<file path="src/rtl/bus_arbiter_pkg.sv">
// Shared types, constants and helpers for the four-master round-robin bus arbiter.
package bus_arbiter_pkg;

    localparam int BUS_MASTER_CH = 4;
    localparam int BUS_OWNER_W   = 2;
    localparam int BUS_ARB_TMO_W = 16;

    // Levels for the active-low request/grant handshake.
    localparam logic ENABLE_  = 1'b0;
    localparam logic DISABLE_ = 1'b1;

    typedef logic [BUS_OWNER_W-1:0]   bus_owner_t;
    typedef logic [BUS_MASTER_CH-1:0] bus_req_t;
    typedef logic [BUS_ARB_TMO_W-1:0] bus_arb_tmo_t;

    typedef enum logic {
        BUS_ARB_STATE_IDLE  = 1'b0,
        BUS_ARB_STATE_GRANT = 1'b1
    } bus_arb_state_t;

    function automatic bus_req_t grant_vec(input bus_owner_t idx);
        bus_req_t v;
        v      = {BUS_MASTER_CH{DISABLE_}};
        v[idx] = ENABLE_;
        return v;
    endfunction

endpackage

</file>
<file path="src/rtl/bus_arb_rr_pick.sv">
// Combinational round-robin pick: first active-low request after the last owner,
// wrapping, so the last owner is considered last.
module bus_arb_rr_pick
    import bus_arbiter_pkg::*;
(
    input  logic [BUS_MASTER_CH-1:0] req_n_i,
    input  logic [BUS_OWNER_W-1:0]   last_i,
    output logic [BUS_OWNER_W-1:0]   win_o,
    output logic                     vld_o
);

    bus_owner_t idx;

    // Walk from lowest to highest priority so the nearest requester overwrites.
    always_comb begin
        win_o = last_i;
        vld_o = 1'b0;
        idx   = last_i;
        for (int k = BUS_MASTER_CH; k >= 1; k--) begin
            idx = last_i + bus_owner_t'(k);
            if (req_n_i[idx] == ENABLE_) begin
                win_o = idx;
                vld_o = 1'b1;
            end
        end
    end

endmodule

</file>
<file path="src/rtl/bus_arbiter.sv">
// Round-robin arbiter for four bus masters with active-low request/grant.
// Optional grant timeout is built when BUS_ARB_TIMEOUT_EN is defined.
module bus_arbiter
    import bus_arbiter_pkg::*;
#(
    parameter int TIMEOUT_CYCLES = 256
) (
    input  logic                     clk,
    input  logic                     reset_,
    input  logic [BUS_MASTER_CH-1:0] BusReq_,
    output logic [BUS_MASTER_CH-1:0] BusGrnt_,
    output logic [BUS_OWNER_W-1:0]   BusOwner,
    output logic                     ArbBusy,
    output logic                     ArbTimeout
);

    bus_arb_state_t state_q;
    bus_owner_t     owner_q;
    bus_req_t       grnt_q;
    logic           busy_q;

    bus_req_t       req_pick;
    bus_owner_t     win_d;
    logic           win_vld_d;
    logic           owner_req;
    logic           tmo_hit;

    assign owner_req = (BusReq_[owner_q] == ENABLE_);

`ifdef BUS_ARB_TIMEOUT_EN
    localparam bus_arb_tmo_t TMO_LAST = bus_arb_tmo_t'(TIMEOUT_CYCLES - 1);

    logic         tmo_q;
    bus_arb_tmo_t cnt_q;

    assign tmo_hit = (state_q == BUS_ARB_STATE_GRANT) && owner_req && (cnt_q == TMO_LAST);
    // A revoked owner is masked out so the pick only considers the others.
    assign req_pick   = BusReq_ | (tmo_hit ? ~grnt_q : '0);
    assign ArbTimeout = tmo_q;
`else
    logic unused_tmo;

    assign unused_tmo = |TIMEOUT_CYCLES;
    assign tmo_hit    = 1'b0;
    assign req_pick   = BusReq_;
    assign ArbTimeout = 1'b0;
`endif

    bus_arb_rr_pick u_pick (
        .req_n_i (req_pick),
        .last_i  (owner_q),
        .win_o   (win_d),
        .vld_o   (win_vld_d)
    );

    always_ff @(posedge clk or negedge reset_) begin
        if (!reset_) begin
            state_q <= BUS_ARB_STATE_IDLE;
            owner_q <= '0;
            grnt_q  <= {BUS_MASTER_CH{DISABLE_}};
            busy_q  <= 1'b0;
`ifdef BUS_ARB_TIMEOUT_EN
            tmo_q   <= 1'b0;
            cnt_q   <= '0;
`endif
        end else begin
`ifdef BUS_ARB_TIMEOUT_EN
            tmo_q <= 1'b0;
`endif
            case (state_q)
                BUS_ARB_STATE_IDLE: begin
                    if (win_vld_d) begin
                        state_q <= BUS_ARB_STATE_GRANT;
                        owner_q <= win_d;
                        grnt_q  <= grant_vec(win_d);
                        busy_q  <= 1'b1;
`ifdef BUS_ARB_TIMEOUT_EN
                        cnt_q   <= '0;
`endif
                    end
                end
                BUS_ARB_STATE_GRANT: begin
                    if (owner_req && !tmo_hit) begin
`ifdef BUS_ARB_TIMEOUT_EN
                        cnt_q <= cnt_q + 1'b1;
`endif
                    end else begin
`ifdef BUS_ARB_TIMEOUT_EN
                        tmo_q <= tmo_hit;
                        cnt_q <= '0;
`endif
                        // Direct handover keeps the bus busy with no idle gap.
                        if (win_vld_d) begin
                            owner_q <= win_d;
                            grnt_q  <= grant_vec(win_d);
                        end else begin
                            state_q <= BUS_ARB_STATE_IDLE;
                            grnt_q  <= {BUS_MASTER_CH{DISABLE_}};
                            busy_q  <= 1'b0;
                        end
                    end
                end
                default: state_q <= BUS_ARB_STATE_IDLE;
            endcase
        end
    end

    assign BusGrnt_ = grnt_q;
    assign BusOwner = owner_q;
    assign ArbBusy  = busy_q;

endmodule

</file>
<file path="config.mk">
export PLATFORM = asap7
export DESIGN_NAME = bus_arbiter
export DESIGN_NICKNAME = d
export VERILOG_FILES = /design/src/rtl/bus_arbiter_pkg.sv /design/src/rtl/bus_arb_rr_pick.sv /design/src/rtl/bus_arbiter.sv
export SDC_FILE = /design/constraint.sdc
export NUM_CORES = 1
export LEC_CHECK = 0
export BUFFER_PORTS_ARGS = -buffer_cell BUFx2_ASAP7_75t_R
export CORE_AREA = 1.2 1.2 6.5 6.7
export CORNER = BC
export CTS_BUF_LIST = BUFx2_ASAP7_75t_R BUFx4_ASAP7_75t_R BUFx8_ASAP7_75t_R
export DETAILED_ROUTE_END_ITERATION = 12
export DIE_AREA = 0 0 7.7 7.9
export GPL_ROUTABILITY_DRIVEN = 0
export MAX_ROUTING_LAYER = M5
export PLACE_DENSITY_LB_ADDON = 0.08
export SETUP_SLACK_MARGIN = 20.0
export SLEW_MARGIN = 20
export SYNTH_ARGS = -nofsm -noshare
export SYNTH_HDL_FRONTEND = slang
export SYNTH_SLANG_ARGS = --single-unit
</file>
<file path="constraint.sdc">
# times in ps, capacitances in fF
create_clock -name clk -period 210 [get_ports clk]
set_clock_uncertainty 10 [all_clocks]
set_input_delay 10.5 -clock clk [delete_from_list [all_inputs] [get_ports clk]]
set_output_delay 10.5 -clock clk [all_outputs]
set_load 1 [all_outputs]
</file>
<file path="asap7_excerpts/config.mk">
# Some lines of asap7/config.mk
# The design's config.mk overrides what is set with ?=.
export DONT_USE_CELLS          = *x1p*_ASAP7* *xp*_ASAP7*
export DONT_USE_CELLS          += SDF* ICG*
export IO_PLACER_H             ?= M4
export IO_PLACER_V             ?= M5
export PLACE_DENSITY ?= 0.60
export MIN_ROUTING_LAYER       ?= M2
export MIN_CLK_ROUTING_LAYER   ?= M4
export MAX_ROUTING_LAYER       ?= M7
</file>
<file path="asap7_excerpts/tech.lef">
# Some lines of asap7/lef/asap7_tech_1x_201209.lef
LAYER M2
  TYPE ROUTING ;
  DIRECTION HORIZONTAL ;
  WIDTH 0.018 ;
  PITCH 0.045 0.036 ;
END M2
LAYER M3
  TYPE ROUTING ;
  DIRECTION VERTICAL ;
  PITCH 0.036 ;
  WIDTH 0.018 ;
END M3
LAYER M4
  TYPE ROUTING ;
  DIRECTION HORIZONTAL ;
  PITCH 0.048 ;
  WIDTH 0.024 ;
END M4
LAYER M5
  TYPE ROUTING ;
  DIRECTION VERTICAL ;
  PITCH 0.048 ;
  WIDTH 0.024 ;
END M5
LAYER M6
  TYPE ROUTING ;
  DIRECTION HORIZONTAL ;
  PITCH 0.064 ;
  WIDTH 0.032 ;
END M6
LAYER M7
  TYPE ROUTING ;
  DIRECTION VERTICAL ;
  PITCH 0.064 ;
  WIDTH 0.032 ;
  TYPE ROUTING ;
  DIRECTION VERTICAL ;
END M7
# Some lines of asap7/lef/asap7sc7p5t_28_R_1x_220121a.lef
SITE asap7sc7p5t
  CLASS CORE ;
  SIZE 0.054 BY 0.270 ;
END asap7sc7p5t
</file>
<file path="asap7_excerpts/setRC.tcl">
# Some lines of asap7/setRC.tcl
# kohm/um and fF/um, for estimates until the routed wires are extracted.
set_layer_rc -layer M2 -resistance 4.62311E-02 -capacitance 1.84542E-01
set_layer_rc -layer M3 -resistance 3.63251E-02 -capacitance 1.53955E-01
set_layer_rc -layer M4 -resistance 2.03083E-02 -capacitance 1.89434E-01
set_layer_rc -layer M5 -resistance 1.93005E-02 -capacitance 1.71593E-01
set_layer_rc -layer M6 -resistance 1.18619E-02 -capacitance 1.76146E-01
set_layer_rc -layer M7 -resistance 1.25311E-02 -capacitance 1.47030E-01
set_wire_rc -signal -resistance 3.23151E-02 -capacitance 1.73323E-01
set_wire_rc -clock -resistance 5.13971E-02 -capacitance 1.44549E-01
</file>
<file path="asap7_excerpts/cells.lib">
/* Excerpt of the cell library that the flow read, with its values unchanged. Cells: for some kinds
   of gate, the type with the most instances after synthesis of run 1. It also covers part of the
   worst setup path after synthesis of run 1. Some of that path's arcs have their delay table, with
   only the index points near the path's slews and loads. Of an arc's conditions, only those that
   set its delay on the path are kept. All files have the units and conditions of the first. Other
   cells, attributes and tables are omitted. */
/* asap7/lib/NLDM/asap7sc7p5t_AO_RVT_FF_nldm_211120.lib.gz */
library (asap7sc7p5t_AO_RVT_FF_nldm_211120) {
  delay_model : table_lookup;
  capacitive_load_unit (1,ff);
  leakage_power_unit : "1pW";
  time_unit : "1ps";
  voltage_unit : "1V";
  nom_temperature : 0;
  nom_voltage : 0.77;
  operating_conditions (PVT_0P77V_0C) {
    process : 1;
    temperature : 0;
    voltage : 0.77;
  }
  lu_table_template (delay_template_7x7_x1) {
    variable_1 : input_net_transition;
    variable_2 : total_output_net_capacitance;
  }
  cell (AO21x1_ASAP7_75t_R) {
    area : 0.08748;
    pin (Y) {
      direction : output;
      function : "(A1 * A2) + (B)";
      timing () {
        related_pin : "B";
        timing_sense : positive_unate;
        timing_type : combinational;
        when : "(!A1 * A2)";
        cell_fall (delay_template_7x7_x1) {
          index_1 ("5, 10, 20");
          index_2 ("0.72, 1.44, 2.88");
          values ( \
            "14.9859, 17.1689, 20.9613", \
            "16.1007, 18.2854, 22.0666", \
            "18.1893, 20.3957, 24.1997" \
          );
        }
      }
    }
    pin (A1) {
      direction : input;
      capacitance : 0.620008;
      rise_capacitance : 0.620008;
      fall_capacitance : 0.611597;
    }
    pin (A2) {
      direction : input;
      capacitance : 0.634173;
      rise_capacitance : 0.634173;
      fall_capacitance : 0.634001;
    }
    pin (B) {
      direction : input;
      capacitance : 0.634463;
      rise_capacitance : 0.626818;
      fall_capacitance : 0.634463;
    }
  }
  cell (AOI22x1_ASAP7_75t_R) {
    area : 0.1458;
    leakage_power () {
      value : 122.703;
    }
    pin (Y) {
      direction : output;
      function : "(!A1 * !B1) + (!A1 * !B2) + (!A2 * !B1) + (!A2 * !B2)";
      timing () {
        related_pin : "B1";
        timing_sense : negative_unate;
        timing_type : combinational;
        when : "(!A1 * A2 * B2)";
        cell_rise (delay_template_7x7_x1) {
          index_1 ("10, 20");
          index_2 ("0.72, 1.44, 2.88");
          values ( \
            "10.5773, 12.4419, 16.1565", \
            "12.6833, 14.7445, 18.5666" \
          );
        }
      }
    }
    pin (A1) {
      direction : input;
      capacitance : 1.19891;
      rise_capacitance : 1.19891;
      fall_capacitance : 1.18192;
    }
    pin (A2) {
      direction : input;
      capacitance : 1.33496;
      rise_capacitance : 1.33496;
      fall_capacitance : 1.33453;
    }
    pin (B1) {
      direction : input;
      capacitance : 1.10319;
      rise_capacitance : 1.10246;
      fall_capacitance : 1.10319;
    }
    pin (B2) {
      direction : input;
      capacitance : 1.24856;
      rise_capacitance : 1.23395;
      fall_capacitance : 1.24856;
    }
  }
}
/* asap7/lib/NLDM/asap7sc7p5t_INVBUF_RVT_FF_nldm_220122.lib.gz */
library (asap7sc7p5t_INVBUF_RVT_FF_nldm_211120) {
  lu_table_template (delay_template_7x7_x1) {
    variable_1 : input_net_transition;
    variable_2 : total_output_net_capacitance;
  }
  cell (BUFx6f_ASAP7_75t_R) {
    area : 0.1458;
    pin (Y) {
      direction : output;
      function : "A";
      timing () {
        related_pin : "A";
        timing_sense : positive_unate;
        timing_type : combinational;
        cell_rise (delay_template_7x7_x1) {
          index_1 ("10, 20, 40, 80");
          index_2 ("5.76, 11.52, 23.04");
          values ( \
            "14.4453, 17.3573, 22.7503", \
            "17.0001, 19.9247, 25.3504", \
            "20.5212, 23.5191, 28.9429", \
            "25.1298, 28.2278, 33.6601" \
          );
        }
      }
    }
    pin (A) {
      direction : input;
      capacitance : 1.33316;
      rise_capacitance : 1.33316;
      fall_capacitance : 1.32962;
    }
  }
  cell (INVx1_ASAP7_75t_R) {
    area : 0.04374;
    leakage_power () {
      value : 32.6162;
    }
    pin (Y) {
      direction : output;
      function : "!A";
    }
    pin (A) {
      direction : input;
      capacitance : 0.683716;
      rise_capacitance : 0.683678;
      fall_capacitance : 0.683716;
    }
  }
}
/* asap7/lib/NLDM/asap7sc7p5t_OA_RVT_FF_nldm_211120.lib.gz */
library (asap7sc7p5t_OA_RVT_FF_nldm_211120) {
  lu_table_template (delay_template_7x7_x1) {
    variable_1 : input_net_transition;
    variable_2 : total_output_net_capacitance;
  }
  cell (OA21x2_ASAP7_75t_R) {
    area : 0.10206;
    pin (Y) {
      direction : output;
      function : "(A1 * B) + (A2 * B)";
      timing () {
        related_pin : "A2";
        timing_sense : positive_unate;
        timing_type : combinational;
        cell_fall (delay_template_7x7_x1) {
          index_1 ("5, 10");
          index_2 ("2.88, 5.76");
          values ( \
            "19.3758, 23.4994", \
            "20.7219, 24.8418" \
          );
        }
      }
    }
    pin (A1) {
      direction : input;
      capacitance : 0.618357;
      rise_capacitance : 0.61012;
      fall_capacitance : 0.618357;
    }
    pin (A2) {
      direction : input;
      capacitance : 0.64849;
      rise_capacitance : 0.64849;
      fall_capacitance : 0.648421;
    }
    pin (B) {
      direction : input;
      capacitance : 0.636321;
      rise_capacitance : 0.636321;
      fall_capacitance : 0.629252;
    }
  }
}
/* asap7/lib/NLDM/asap7sc7p5t_SIMPLE_RVT_FF_nldm_211120.lib.gz */
library (asap7sc7p5t_SIMPLE_RVT_FF_nldm_250407) {
  lu_table_template (delay_template_7x7) {
    variable_1 : input_net_transition;
    variable_2 : total_output_net_capacitance;
  }
  cell (NAND2x2_ASAP7_75t_R) {
    area : 0.1458;
    pin (Y) {
      direction : output;
      function : "(!A) + (!B)";
      timing () {
        related_pin : "A";
        timing_sense : negative_unate;
        timing_type : combinational;
        cell_fall (delay_template_7x7) {
          index_1 ("10, 20, 40");
          index_2 ("1.44, 2.88");
          values ( \
            "6.47203, 8.15721", \
            "7.55502, 9.50071", \
            "8.84472, 11.3247" \
          );
        }
      }
    }
    pin (A) {
      direction : input;
      capacitance : 2.09909;
      rise_capacitance : 2.09909;
      fall_capacitance : 2.03619;
    }
    pin (B) {
      direction : input;
      capacitance : 2.22176;
      rise_capacitance : 2.21795;
      fall_capacitance : 2.22176;
    }
  }
}
/* asap7/lib/NLDM/asap7sc7p5t_SEQ_RVT_FF_nldm_220123.lib */
library (asap7sc7p5t_SEQ_RVT_FF_nldm_220123) {
  lu_table_template (delay_template_7x7) {
    variable_1 : input_net_transition;
    variable_2 : total_output_net_capacitance;
  }
  cell (DFFASRHQNx1_ASAP7_75t_R) {
    area : 0.37908;
    leakage_power () {
      value : 190.671;
    }
    pin (QN) {
      direction : output;
      function : "IQN";
      timing () {
        related_pin : "CLK";
        timing_sense : non_unate;
        timing_type : rising_edge;
        cell_rise (delay_template_7x7) {
          index_1 ("5, 10");
          index_2 ("1.44, 2.88, 5.76");
          values ( \
            "40.4758, 46.3054, 55.9834", \
            "42.001, 47.8334, 57.5094" \
          );
        }
      }
    }
    pin (CLK) {
      direction : input;
      capacitance : 0.503152;
      rise_capacitance : 0.503152;
      fall_capacitance : 0.502958;
    }
    pin (D) {
      direction : input;
      capacitance : 0.623429;
      rise_capacitance : 0.623429;
      fall_capacitance : 0.620511;
    }
    pin (RESETN) {
      direction : input;
      capacitance : 0.802909;
      rise_capacitance : 0.802909;
      fall_capacitance : 0.800303;
    }
    pin (SETN) {
      direction : input;
      capacitance : 1.16446;
      rise_capacitance : 1.16211;
      fall_capacitance : 1.16446;
    }
    ff (IQN,IQNN) {
      clear : "!SETN";
      clocked_on : "CLK";
      next_state : "!D";
      preset : "!RESETN";
    }
  }
}
</file>
==> Yosys cells after proc, flatten, opt, wreduce, memory -nomap -nowiden <==
Index checks and enable logic that the tools add are counted.
{ "classes": {"magnitude_cmp": 6, "n_reduce_logical": 3, "n_eq_ne": 3, "n_mux": 31, "addsub": 3, "bitwise_logic": 2} }
{ "op_table": {"columns": ["op", "count"], "rows": [
  ["$lt A2 B3 Y1 const B", 5],
  ["$mux W1", 14],
  ["$mux W4", 3],
  ["$mux W2", 5],
  ["$bmux W1 S2", 4],
  ["$pmux W4 S2", 1],
  ["$add A2 B2 Y2 const B", 2],
  ["$ne A2 B1 Y1 const B", 2],
  ["$not A4 Y4", 1],
  ["$pmux W1 S2", 2],
  ["$pmux W2 S2", 1],
  ["$reduce_and A3 Y1", 1],
  ["$add A2 B1 Y2 const B", 1],
  ["$demux W1 S2", 1],
  ["$ge A2 B1 Y1 const B", 1],
  ["$ne A2 B2 Y1 const B", 1],
  ["$reduce_and A2 Y1", 1],
  ["$logic_and A1 B1 Y1", 1],
  ["$not A1 Y1", 1]
]} }
{ "word_totals": {"regBits": 8, "inputBits": 6, "output_inout_bits": 8} }

==> Logic depth before layout (Yosys ltp) <==
Gate-level depths: netlist of run 1.
{ "depth": {"ltp_word": 14, "mapped_depth": 6, "mapped_depth_nobuf": 5} }

==> By module <==
Synthesis of run 1 repeated with hierarchy kept, for this count alone.
{ "unflattened": {"hier_cells": 80, "hier_area_um2": 9.812} }
{ "by_module_without_submodules": {"columns": ["module", "cells_per_inst", "instances", "area_each_um2"], "rows": [
  ["bus_arbiter", 60, 1, 7.961],
  ["bus_arb_rr_pick", 20, 1, 1.852]
]} }

==> Least setup slack after synthesis of run 1 <==
No wires, ideal clock.
{ "synth_timing": {"path_kind": "register to register", "startpoint": "register owner_q[0], in the netlist BusOwner[0]", "endpoint": "register grnt_q[2], in the netlist BusGrnt_[2]", "arrival_ps": 142.5, "path_stages_with_launch": 7, "setup_slack_ps": 41.9, "synth_period_minus_slack_ps": 168.1, "required_time_ps": 184.4, "setup_ps": 15.6, "path_buffers": 1, "path_cell_list": "DFFASRHQNx1 -> BUFx6f -> NAND2x2 -> OA211x2 -> AO21x1 -> OA21x2 -> AOI22x1"} }
{ "synth_via": {"elab_chain_cells": 14, "elab_cells_between_ends": 31, "classes_between": "3 x add/sub; 2 x order compare; 2 x eq/ne; 21 x mux; 1 x bitwise; 2 x reduce/logical"} }
{ "synth_rtl": {"columns": ["item", "line", "source"], "rows": [
  ["start, declared", "bus_arbiter.sv:18", "bus_owner_t owner_q;"],
  ["start signal, assigned", "bus_arbiter.sv:74", "owner_q <= win_d;"],
  ["start signal, assigned", "bus_arbiter.sv:94", "owner_q <= win_d;"],
  ["$add A2 B2 Y2", "bus_arb_rr_pick.sv:20", "idx = last_i + bus_owner_t'(k);"],
  ["$bmux W1 S2", "bus_arb_rr_pick.sv:21", "if (req_n_i[idx] == ENABLE_) begin"],
  ["$mux W1 (implied by the code)", "bus_arb_rr_pick.sv:21", null],
  ["$mux W2 (3 in a row)", "bus_arb_rr_pick.sv:21", null],
  ["$lt A2 B3 Y1 (implied by the code) / $ge A2 B1 Y1 (equally long branches)", "bus_arbiter_pkg.sv:24", "v[idx] = ENABLE_;"],
  ["$logic_and A1 B1 Y1 (implied by the code)", "bus_arbiter_pkg.sv:24", null],
  ["$mux W1 (implied by the code)", "bus_arbiter_pkg.sv:24", null],
  ["$demux W1 S2", "bus_arbiter_pkg.sv:24", null],
  ["$not A4 Y4 (no line)", null, null],
  ["$mux W4", "bus_arbiter.sv:93", "if (win_vld_d) begin"],
  ["$mux W4", "bus_arbiter.sv:83", "if (owner_req && !tmo_hit) begin"],
  ["$pmux W4 S2", "bus_arbiter.sv:70", "case (state_q)"],
  ["end signal, assigned", "bus_arbiter.sv:75", "grnt_q <= grant_vec(win_d);"],
  ["end signal, assigned", "bus_arbiter.sv:95", "grnt_q <= grant_vec(win_d);"],
  ["end signal, assigned", "bus_arbiter.sv:98", "grnt_q <= {BUS_MASTER_CH{DISABLE_}};"],
  ["end, declared", "bus_arbiter.sv:19", "bus_req_t grnt_q;"]
]} }
Several ways; a longest one is shown, not always the timed one. The select of a mux whose other input is x is not followed.
A chain may end at the register's enable or synchronous reset.

==> Final worst setup path of run 1 <==
Ends and elaborated chain as after synthesis.

==> Cells and area after synthesis of run 1, for the excerpt's cell types <==
{ "synth_cell_usage": {"columns": ["cell", "count", "total_area_um2"], "rows": [
  ["INVx1", 10, 0.437],
  ["DFFASRHQNx1", 8, 3.033],
  ["AOI22x1", 5, 0.729],
  ["OA21x2", 4, 0.408],
  ["AO21x1", 2, 0.175],
  ["BUFx6f", 1, 0.146],
  ["NAND2x2", 1, 0.146],
  ["other types (18)", 25, 2.931],
  ["total", 56, 8.004]
]} }

==> Slew, load and delay along the worst setup path after synthesis of run 1 <==
No wires, ideal clock.
{ "synth_launch": {"path_kind": "register to register", "launch_clock_arrival_ps": 0.0} }
{ "synth_path_arcs": {"columns": ["cell", "arc", "edge_in_out", "in_slew_ps", "load_cap_fF", "arc_delay_ps"], "rows": [
  ["DFFASRHQNx1", "CLK to QN", "rise to rise", 0.0, 2.41, 42.9],
  ["BUFx6f", "A to Y", "rise to rise", 24.5, 7.90, 18.9],
  ["NAND2x2", "A to Y", "rise to fall", 11.7, 1.06, 6.2],
  ["OA211x2", "B to Y", "fall to fall", 6.2, 0.63, 24.3],
  ["AO21x1", "B to Y", "fall to fall", 9.2, 0.65, 15.7],
  ["OA21x2", "A2 to Y", "fall to fall", 6.8, 4.88, 22.7],
  ["AOI22x1", "B1 to Y", "fall to rise", 16.8, 0.62, 11.7]
]} }
{ "synth_capture": {"arrival_ps": 142.5, "required_time_ps": 184.4, "setup_slack_ps": 41.9} }

==> results of run 1 <==
-- worst paths after layout --
check / start / endpoint / cells past startpoint / slack (ps)
max reg2reg: BusOwner[0] / BusGrnt_[2] / 6 / 39
min reg2reg: BusGrnt_[0] / BusGrnt_[0] / 1 / 29
max: BusOwner[0] / BusGrnt_[2] / 6 / 39
min: reset_ / BusOwner[0] / 4 / 5
max in group asynchronous: reset_ / BusGrnt_[0] / 4 / 161
min in group clk: BusReq_[3] / state_q / 3 / 7
-- sequential cells by signal, summed over array words and instances, names as in the netlist --
| signal | flops |
|---|---|
| state_q | 1 |
| BusOwner | 2 |
| ArbBusy | 1 |
| BusGrnt_ | 4 |
-- where the power goes --
| part | switching [mW] | internal, mW | total [mW] |
|---|---|---|---|
| clock | 0.0195 | 0.0191 | 0.0386 |
| combinational | 0.120 | 0.114 | 0.234 |
| sequential | 0.0172 | 0.0879 | 0.105 |
-- worst min-delay path, stage by stage --
cell and delay (ps):
BUFx2 10, BUFx2 11, BUFx2 12, BUFx2 22
-- stage by stage --
step | instance area, sq um | total power [mW]
finish | 10.4 | 0.378
global route | 10.4 | 0.398
CTS | 10.3 | 0.373
detailed placement | 9.84 | 0.332
global placement | 9.84 | 0.333
floorplan | 8.31 | 0.319
-- per-layer routing --
| layer | global-route usage (%) | vias to the layer above |
|---|---|---|
| M7 | - | - |
| M6 | - | 0 |
| M5 | 2.39 | 0 |
| M4 | 0.342 | 6 |
| M3 | 6.57 | 14 |
| M2 | 7.24 | 311 |
| M1 | - | 231 |
-- cells by family after synthesis --
group / count (synthesis) / share of synthesized area [%]
and+or+nand+nor: 11 / 13.5
other: 2 / 1.09
buffers and inverters: 14 / 12.9
adders and majority gates: 1 / 1.64
AOI/OAI and AO/OA: 20 / 33.0
DFF: 8 / 37.9
-- cell type report --
| type | count | share of cell area [%] |
|---|---|---|
| sequential | 8 | 29.1 |
| timing repair buffer | 17 | 12.7 |
| clock buffer | 3 | 2.10 |
| multi-input combinational | 32 | 36.9 |
| tap | 38 | 10.6 |
| tie | 9 | 3.78 |
| inverter | 11 | 4.76 |
-- placed cells by master, fill, tap and decap left out --
cell type | Yosys | routed
AO21x2 | 1 | 1
AOI22x1 | 5 | 5
TIEHIx1 | 1 | 8
NAND2x1 | 2 | 2
AO21x1 | 2 | 2
NOR2x1 | 1 | 1
OA21x2 | 4 | 4
MAJx2 | 1 | 1
AND3x1 | 2 | 2
AO221x2 | 1 | 1
OR2x2 | 1 | 1
BUFx3 | 0 | 1
TIELOx1 | 1 | 1
NOR2x2 | 1 | 1
AOI221x1 | 2 | 2
BUFx2 | 1 | 18
INVx2 | 1 | 1
AO221x1 | 1 | 1
BUFx6f | 1 | 1
AO22x1 | 3 | 3
AND2x2 | 3 | 3
NAND2x2 | 1 | 1
DFFASRHQNx1 | 8 | 8
INVx1 | 10 | 10
OA211x2 | 1 | 1
-- repair_timing --
item	in CTS	in global routing
setup buffers	0	1
resized for setup	0	0
hold buffers	3	0
setup endpoints to repair	0	5
hold endpoints to repair	8	0
==> metrics.cfg, run 1 <==
[pwr]
p_leak_nw=4.70
p_per_area_nw_per_um2=36300
peakVddDrop_v=0.00979

[timing]
grt_setup_unrepaired=no
period_share_pct=81.7
clock.fmax_ghz=5.83
setup_tns_ps=0
hold_ws_ps=5.01
finalHoldViolCount=0
setup_ws_ps=38.5
fin_crit_ps=171
finalMaxSlewViolations=0
finalSetupViolations=0
relSlewSlack_pct=87.6
worst_slew_pin_slew_ps=39.8

[clock_tree]
htreeDepth=1
path_clk_slew_ps=12
root_buffer=BUFx2
cts_buffers=3
clockBufferDepth=2
tritoncts=built
numClockSinks=8
clkLatencyLatePin_ps=27

[critical_path]
start_kind=flip-flop
crit_buf_inv=1
crit_family=compound AO/OA/AOI/OAI gates
worstPathRequired_ps=214
endpoint_kind=flip-flop
path_class=reg2reg
cp_max_fo=11
slowest_stage=DFFASRHQNx1
cp.arrival_ps=176
path_cells=BUFx6f > NAND2x1 > OA21x2 > AO221x2 > NOR2x2 > AOI22x1
critPathMaxStageDelay_ps=42

[routing]
routed_wl_microns=151
wl_m2_microns=66
wl_m3_microns=71
vias_per_cell=4.76
dr.max_layer_used=M5
num_vias=562
drt-pass1-iter-count=2
drtIter0Drc=21
wire_per_inst_microns=1.28
drt_drc_violations_left=0
ant_nets=0
dr_wl_m4_microns=4

[floorplanning]
ios=14
dieHeight_microns=7.90
rows=19
die_w_microns=7.70
design.die.area_sq_um=60.8
placeableCoreArea_sq_um=26.9
initial_core_util_pct=29.8

[final_layout]
fin_util_pct=38.8
antennaDiodeCount=0
seqCellArea_sq_um=3.03
area_delta_synth_final_pct=30.2
fill_cells=164
multi_input_area_sq_um=3.85
fin_nets=88
drive_gt1_share_pct=43.8
final_cells=118

[yosys]
yosysUniqueCellTypes=25
synth_top_area_share_pct=37.9
yosysMostFrequentCell=INVx1
synthCells=56
synth_warnings=1
ys_ff_latch=8
async_flop_share_pct=100
yosysSeqAreaShare_pct=37.9
synth_ff_type=DFFASRHQNx1
netlist_area_sq_um=8.00
synth_common_cells=INVx1 (10), DFFASRHQNx1 (8), AOI22x1 (5), OA21x2 (4)
syn_area_per_cell_sq_um=0.143
ys_top_cells_by_area=DFFASRHQNx1 (38%), AOI22x1 (9.1%), INVx1 (5.5%)
yosysTopAreaCell=DFFASRHQNx1

[place]
dp.cells=111
io_buffer_count=12
post-place-ws_ps=23.0
dp.final_hpwl_microns=124

[global_route]
grt_pass1_wl_microns=258
grt_max_degree=12
grt-ovfl-total=0
first_global_vias=568
gr-usage-all-layers_pct=4.40

[min_path]
hold_path.class=in2async

[status]
status=completed

[run]
drv_cap=0

Note: power is estimated with default switching activity, not from simulation.
==> run 2, diff against run 1 <==
- ABC_AREA: not set -> 1
- CORE_AREA: 1.2 1.2 6.5 6.7 -> 1.2 1.2 7.6 7.8
- DIE_AREA: 0 0 7.7 7.9 -> 0 0 8.8 9
- clock period: 210 -> 180 ps (I/O delays scaled with it)
==> metrics.cfg, run 2 <==
[yosys]
ys_ff_latch=8
synth_ff_type=DFFASRHQNx1
ys_top_cells_by_area=DFFASRHQNx1 (26%), AOI21x1 (15%), NAND2x1 (12%)
async_flop_share_pct=100
yosysTopAreaCell=DFFASRHQNx1
yosysUniqueCellTypes=22
synth_common_cells=NAND2x1 (16), AOI21x1 (15), INVx1 (13), NOR2x1 (10), OAI21x1 (10)
synth_top_area_share_pct=26.1
synthCells=94
yosysMostFrequentCell=NAND2x1
synth_warnings=1
syn_area_per_cell_sq_um=0.124
netlist_area_sq_um=11.6
yosysSeqAreaShare_pct=26.1

[status]
failed_checks=negative setup slack
status=finished, violations left

[clock_tree]
clockBufferDepth=2
root_buffer=BUFx2
cts_buffers=3
tritoncts=built
clkLatencyLatePin_ps=28
path_clk_slew_ps=12
numClockSinks=8
htreeDepth=1

[final_layout]
layout_commonest_cell=BUFx2
antennaDiodeCount=0
final_area_sq_um=16.8
area_delta_synth_final_pct=44.9
fin_nets=146
seqCellArea_sq_um=3.03
layout_common_cells=BUFx2 (19), AOI21x1 (15), NAND2x1 (13), BUFx3 (13), INVx1 (12)
largest_reg_flops=4
multi_input_area_sq_um=7.70
drive_gt1_share_pct=40.6
fill_cells=243

[routing]
drt_drc_violations_left=0
drt-pass1-iter-count=2
drtIter0Drc=4
num_vias=898
routed_wl_microns=228
ant_nets=0
wire_per_inst_microns=1.24
vias_per_cell=4.88

[min_path]
hold_path.class=in2async

[timing]
fin_crit_ps=208
finalSetupViolations=8
clock.fmax_ghz=4.80
setup_ws_ps=-28.1
finalHoldViolCount=0
relSlewSlack_pct=87.1
finalMaxSlewViolations=0
worst_slew_pin_slew_ps=41.2
period_share_pct=116
grt_setup_unrepaired=yes

[place]
post-place-ws_ps=-34.8
place_area_sq_um=15.1
dp.final_hpwl_microns=189
io_buffer_count=12

[critical_path]
path_class=reg2reg
critPathMaxStageDelay_ps=46
cp_common_cell=AOI21x1
endpoint_kind=flip-flop
cp_max_fo=5
slowest_stage=DFFASRHQNx1
start_kind=flip-flop
path_cells=BUFx6f > XOR2x2 > OAI21x1 > NAND2x1 > AOI21x1 > NAND2x1 > AOI21x1 > AOI21x1
ff2ff_path_depth=8
cp.arrival_ps=213
worstPathRequired_ps=185

[floorplanning]
ios=14
die_w_microns=8.80
rows=23
design.die.area_sq_um=79.2
placeableCoreArea_sq_um=39.2
initial_core_util_pct=29.6
dieHeight_microns=9

[global_route]
first_global_vias=902
grt_pass1_wl_microns=404
gr-usage-all-layers_pct=5.27
grt-ovfl-total=0
grt_max_degree=9

[run]
drv_cap=0

## run 2: changes by cell type in the layout (fill, tap and decap cells not counted), sizes merged, moves of 5 or more
cell / delta
BUF: +20
AOI21: +15
NOR2: +10
OAI21: +10
AOI22: -5
NAND2: +15
## run 2: worst paths after layout
check                             from     endpoint  slack [ps]
max reg2reg                BusOwner[0]  BusGrnt_[2]         -28
max in group asynchronous       reset_  BusGrnt_[1]         132
min reg2reg                BusGrnt_[1]  BusGrnt_[1]          40
max                        BusOwner[0]  BusGrnt_[2]         -28
min                             reset_  BusOwner[0]           4
min in group clk            BusReq_[3]      state_q          27
## run 2: metrics by stage
| step | util (%) | TNS [ps] | hold slack, ps | std cells |
|---|---|---|---|---|
| floorplan | - | -177 | -26.8 | 101 |
| detailed placement | 38.4 | -210 | 3.88 | 169 |
| finish | 42.9 | -185 | 4.32 | 184 |
| global route | 42.9 | -245 | 7.09 | 184 |
| global placement | 38.4 | -206 | 3.96 | 169 |
| CTS | 42.1 | -176 | 4.88 | 183 |
## run 2: logic make-up (layout without fill, tap and decap cells)
group	count (synthesis)	after routing	share of synthesized area [%]
flip-flops	8	8	26.1
AO/OA/AOI/OAI	26	26	26.1
buffers and inverters	18	55	9.41
AND/OR/NAND/NOR	37	37	33.6
XOR/XNOR	2	2	2.89
adder cells (fa/ha/maj)	1	1	1.13
other	2	9	0.753
## run 2: layer usage
| metal | vias up | share of wire [%] | routed length [microns] | global-route usage [%] |
|---|---|---|---|---|
| M7 | - | 0 | 0 | - |
| M4 | 8 | 4.8 | 11 | 1.76 |
| M5 | 0 | 2.6 | 6 | 0.556 |
| M3 | 27 | 48 | 110 | 8.27 |
| M6 | 0 | 0 | 0 | - |
| M1 | 374 | - | - | - |
| M2 | 489 | 43 | 99 | 8.92 |
## run 2: critical path, delay by kind of cell, from the launching register on
| kind | cells | cell delay (ps) |
|---|---|---|
| compound gates | 4 | 53 |
| xor+xnor | 1 | 34 |
| buf+inv | 1 | 20 |
| simple gates | 2 | 29 |
| flops | 1 | 46 |
## run 2: repair_timing
item,in CTS,in global routing
endpoints found under the hold margin,8,0
endpoints found under the setup margin,9,9
cloned,1,0
setup buffers,7,1
gates resized for setup,7,5
hold buffers,3,0
pin swaps,5,4
## run 2: area by class of cell
type	count	share of cell area, %
multi-input combinational	66	45.7
timing repair buffer	37	20.3
sequential	8	18.0
tap	46	7.97
inverter	15	4.42
tie	9	2.34
clock buffer	3	1.30
Power of run 2 is not shown: default switching activity piles up to over one toggle a cycle in this logic, so the estimate is an artifact.
==> run 3, diff against run 2 <==
- MAX_ROUTING_LAYER: M5 -> not set
==> metrics.cfg, run 3 (same netlist as run 2, synthesis figures left out) <==
[status]
status=finished, violations left
failed_checks=negative setup slack

[final_layout]
layout_common_cells=BUFx2 (18), AOI21x1 (15), BUFx3 (14)
fin_nets=143
final_area_sq_um=16.4
largest_reg_flops=4
final_cells=181
layout_commonest_cell=BUFx2
drive_gt1_share_pct=38.5
area_delta_synth_final_pct=41.0
antennaDiodeCount=0

[run]
drv_cap=0

[routing]
wire_per_inst_microns=1.26
num_vias=892
routed_wl_microns=228
drt-pass1-iter-count=2
vias_per_cell=4.93
drtIter0Drc=1
drt_drc_violations_left=0
ant_nets=0

[clock_tree]
path_clk_slew_ps=12
numClockSinks=8
tritoncts=built
cts_buffers=3
htreeDepth=1
clockBufferDepth=2
clkLatencyLatePin_ps=28
root_buffer=BUFx2

[global_route]
first_global_vias=874
gr-usage-all-layers_pct=3.96
grt_busiest_layer=M2
use_m3_pct=7.57
grt_pass1_wl_microns=396
globalRoutem4Util_pct=1.86
grt_max_degree=10
grt_util_m2_pct=8.92
grt-ovfl-total=0

[floorplanning]
initial_core_util_pct=29.6
placeableCoreArea_sq_um=39.2
ios=14
design.die.area_sq_um=79.2
dieHeight_microns=9
rows=23
die_w_microns=8.80

[timing]
finalSetupViolations=7
worst_slew_pin_slew_ps=40.2
clock.fmax_ghz=4.82
finalMaxSlewViolations=0
period_share_pct=115
fin_crit_ps=207
setup_ws_ps=-27.3
grt_setup_unrepaired=yes
relSlewSlack_pct=87.4
finalHoldViolCount=0

[critical_path]
start_kind=flip-flop
worstPathRequired_ps=183
path_class=reg2reg
cp.arrival_ps=211
cp_max_fo=9
r2r_start=BusOwner[0]
endpoint_kind=flip-flop
startpoint=BusOwner[0]

[min_path]
hold_path.class=in2async

[place]
dp.final_hpwl_microns=192
dp.cells=169
post-place-ws_ps=-35.0
io_buffer_count=12
place_area_sq_um=15.1

## run 3: layout make-up
cell class | count | area (sq um)
Multi-Input combinational cell | 66 | 7.64
Tie cell | 9 | 0.394
Clock buffer | 3 | 0.219
Inverter | 15 | 0.744
Timing Repair Buffer | 34 | 3.02
Fill cell | 228 | 22.8
Sequential cell | 8 | 3.03
Tap cell | 46 | 1.34
## run 3: layer usage
metal | wire (microns) | part of all wire (%)
M5 | 11 | 4.8
M6 | 0 | 0
M3 | 105 | 46
M4 | 12 | 5.3
M7 | 0 | 0
M2 | 99 | 43
## run 3: final timing paths
check                               to  slack (ps)  cells after the start
hold reg to reg            BusGrnt_[1]          41                      3
setup / recovery           BusOwner[1]         -27                      8
max in group asynchronous  BusGrnt_[1]         131                      4
hold / removal             BusOwner[0]           5                      4
setup reg to reg           BusOwner[1]         -27                      8
min in group clk               state_q          25                      7
## run 3: what timing repair did
item	in CTS	in global routing
setup buffers	6	0
resized for setup	5	3
pin swaps	3	1
gates cloned	0	0
hold buffers	3	0
endpoints found under the hold margin	8	0
setup endpoints to repair	9	9
## run 3: per-stage QoR
stage	hold WS, ps	util (%)	TNS [ps]
floorplan	-26.8	-	-177
global placement	3.95	38.4	-205
detailed placement	3.91	38.4	-210
CTS	4.67	41.6	-159
global route	6.92	41.8	-214
finish	4.51	41.8	-159
## run 3: worst max-delay path, stage by stage, from the launching register on
cell,delay (ps)
DFFASRHQNx1,42
BUFx6f,20
XOR2x2,35
OAI21x1,15
NAND2x2,13
AOI21x1,14
BUFx3,20
BUFx3,14
AOI21x1,7
Power of run 3 is left out for the same reason.
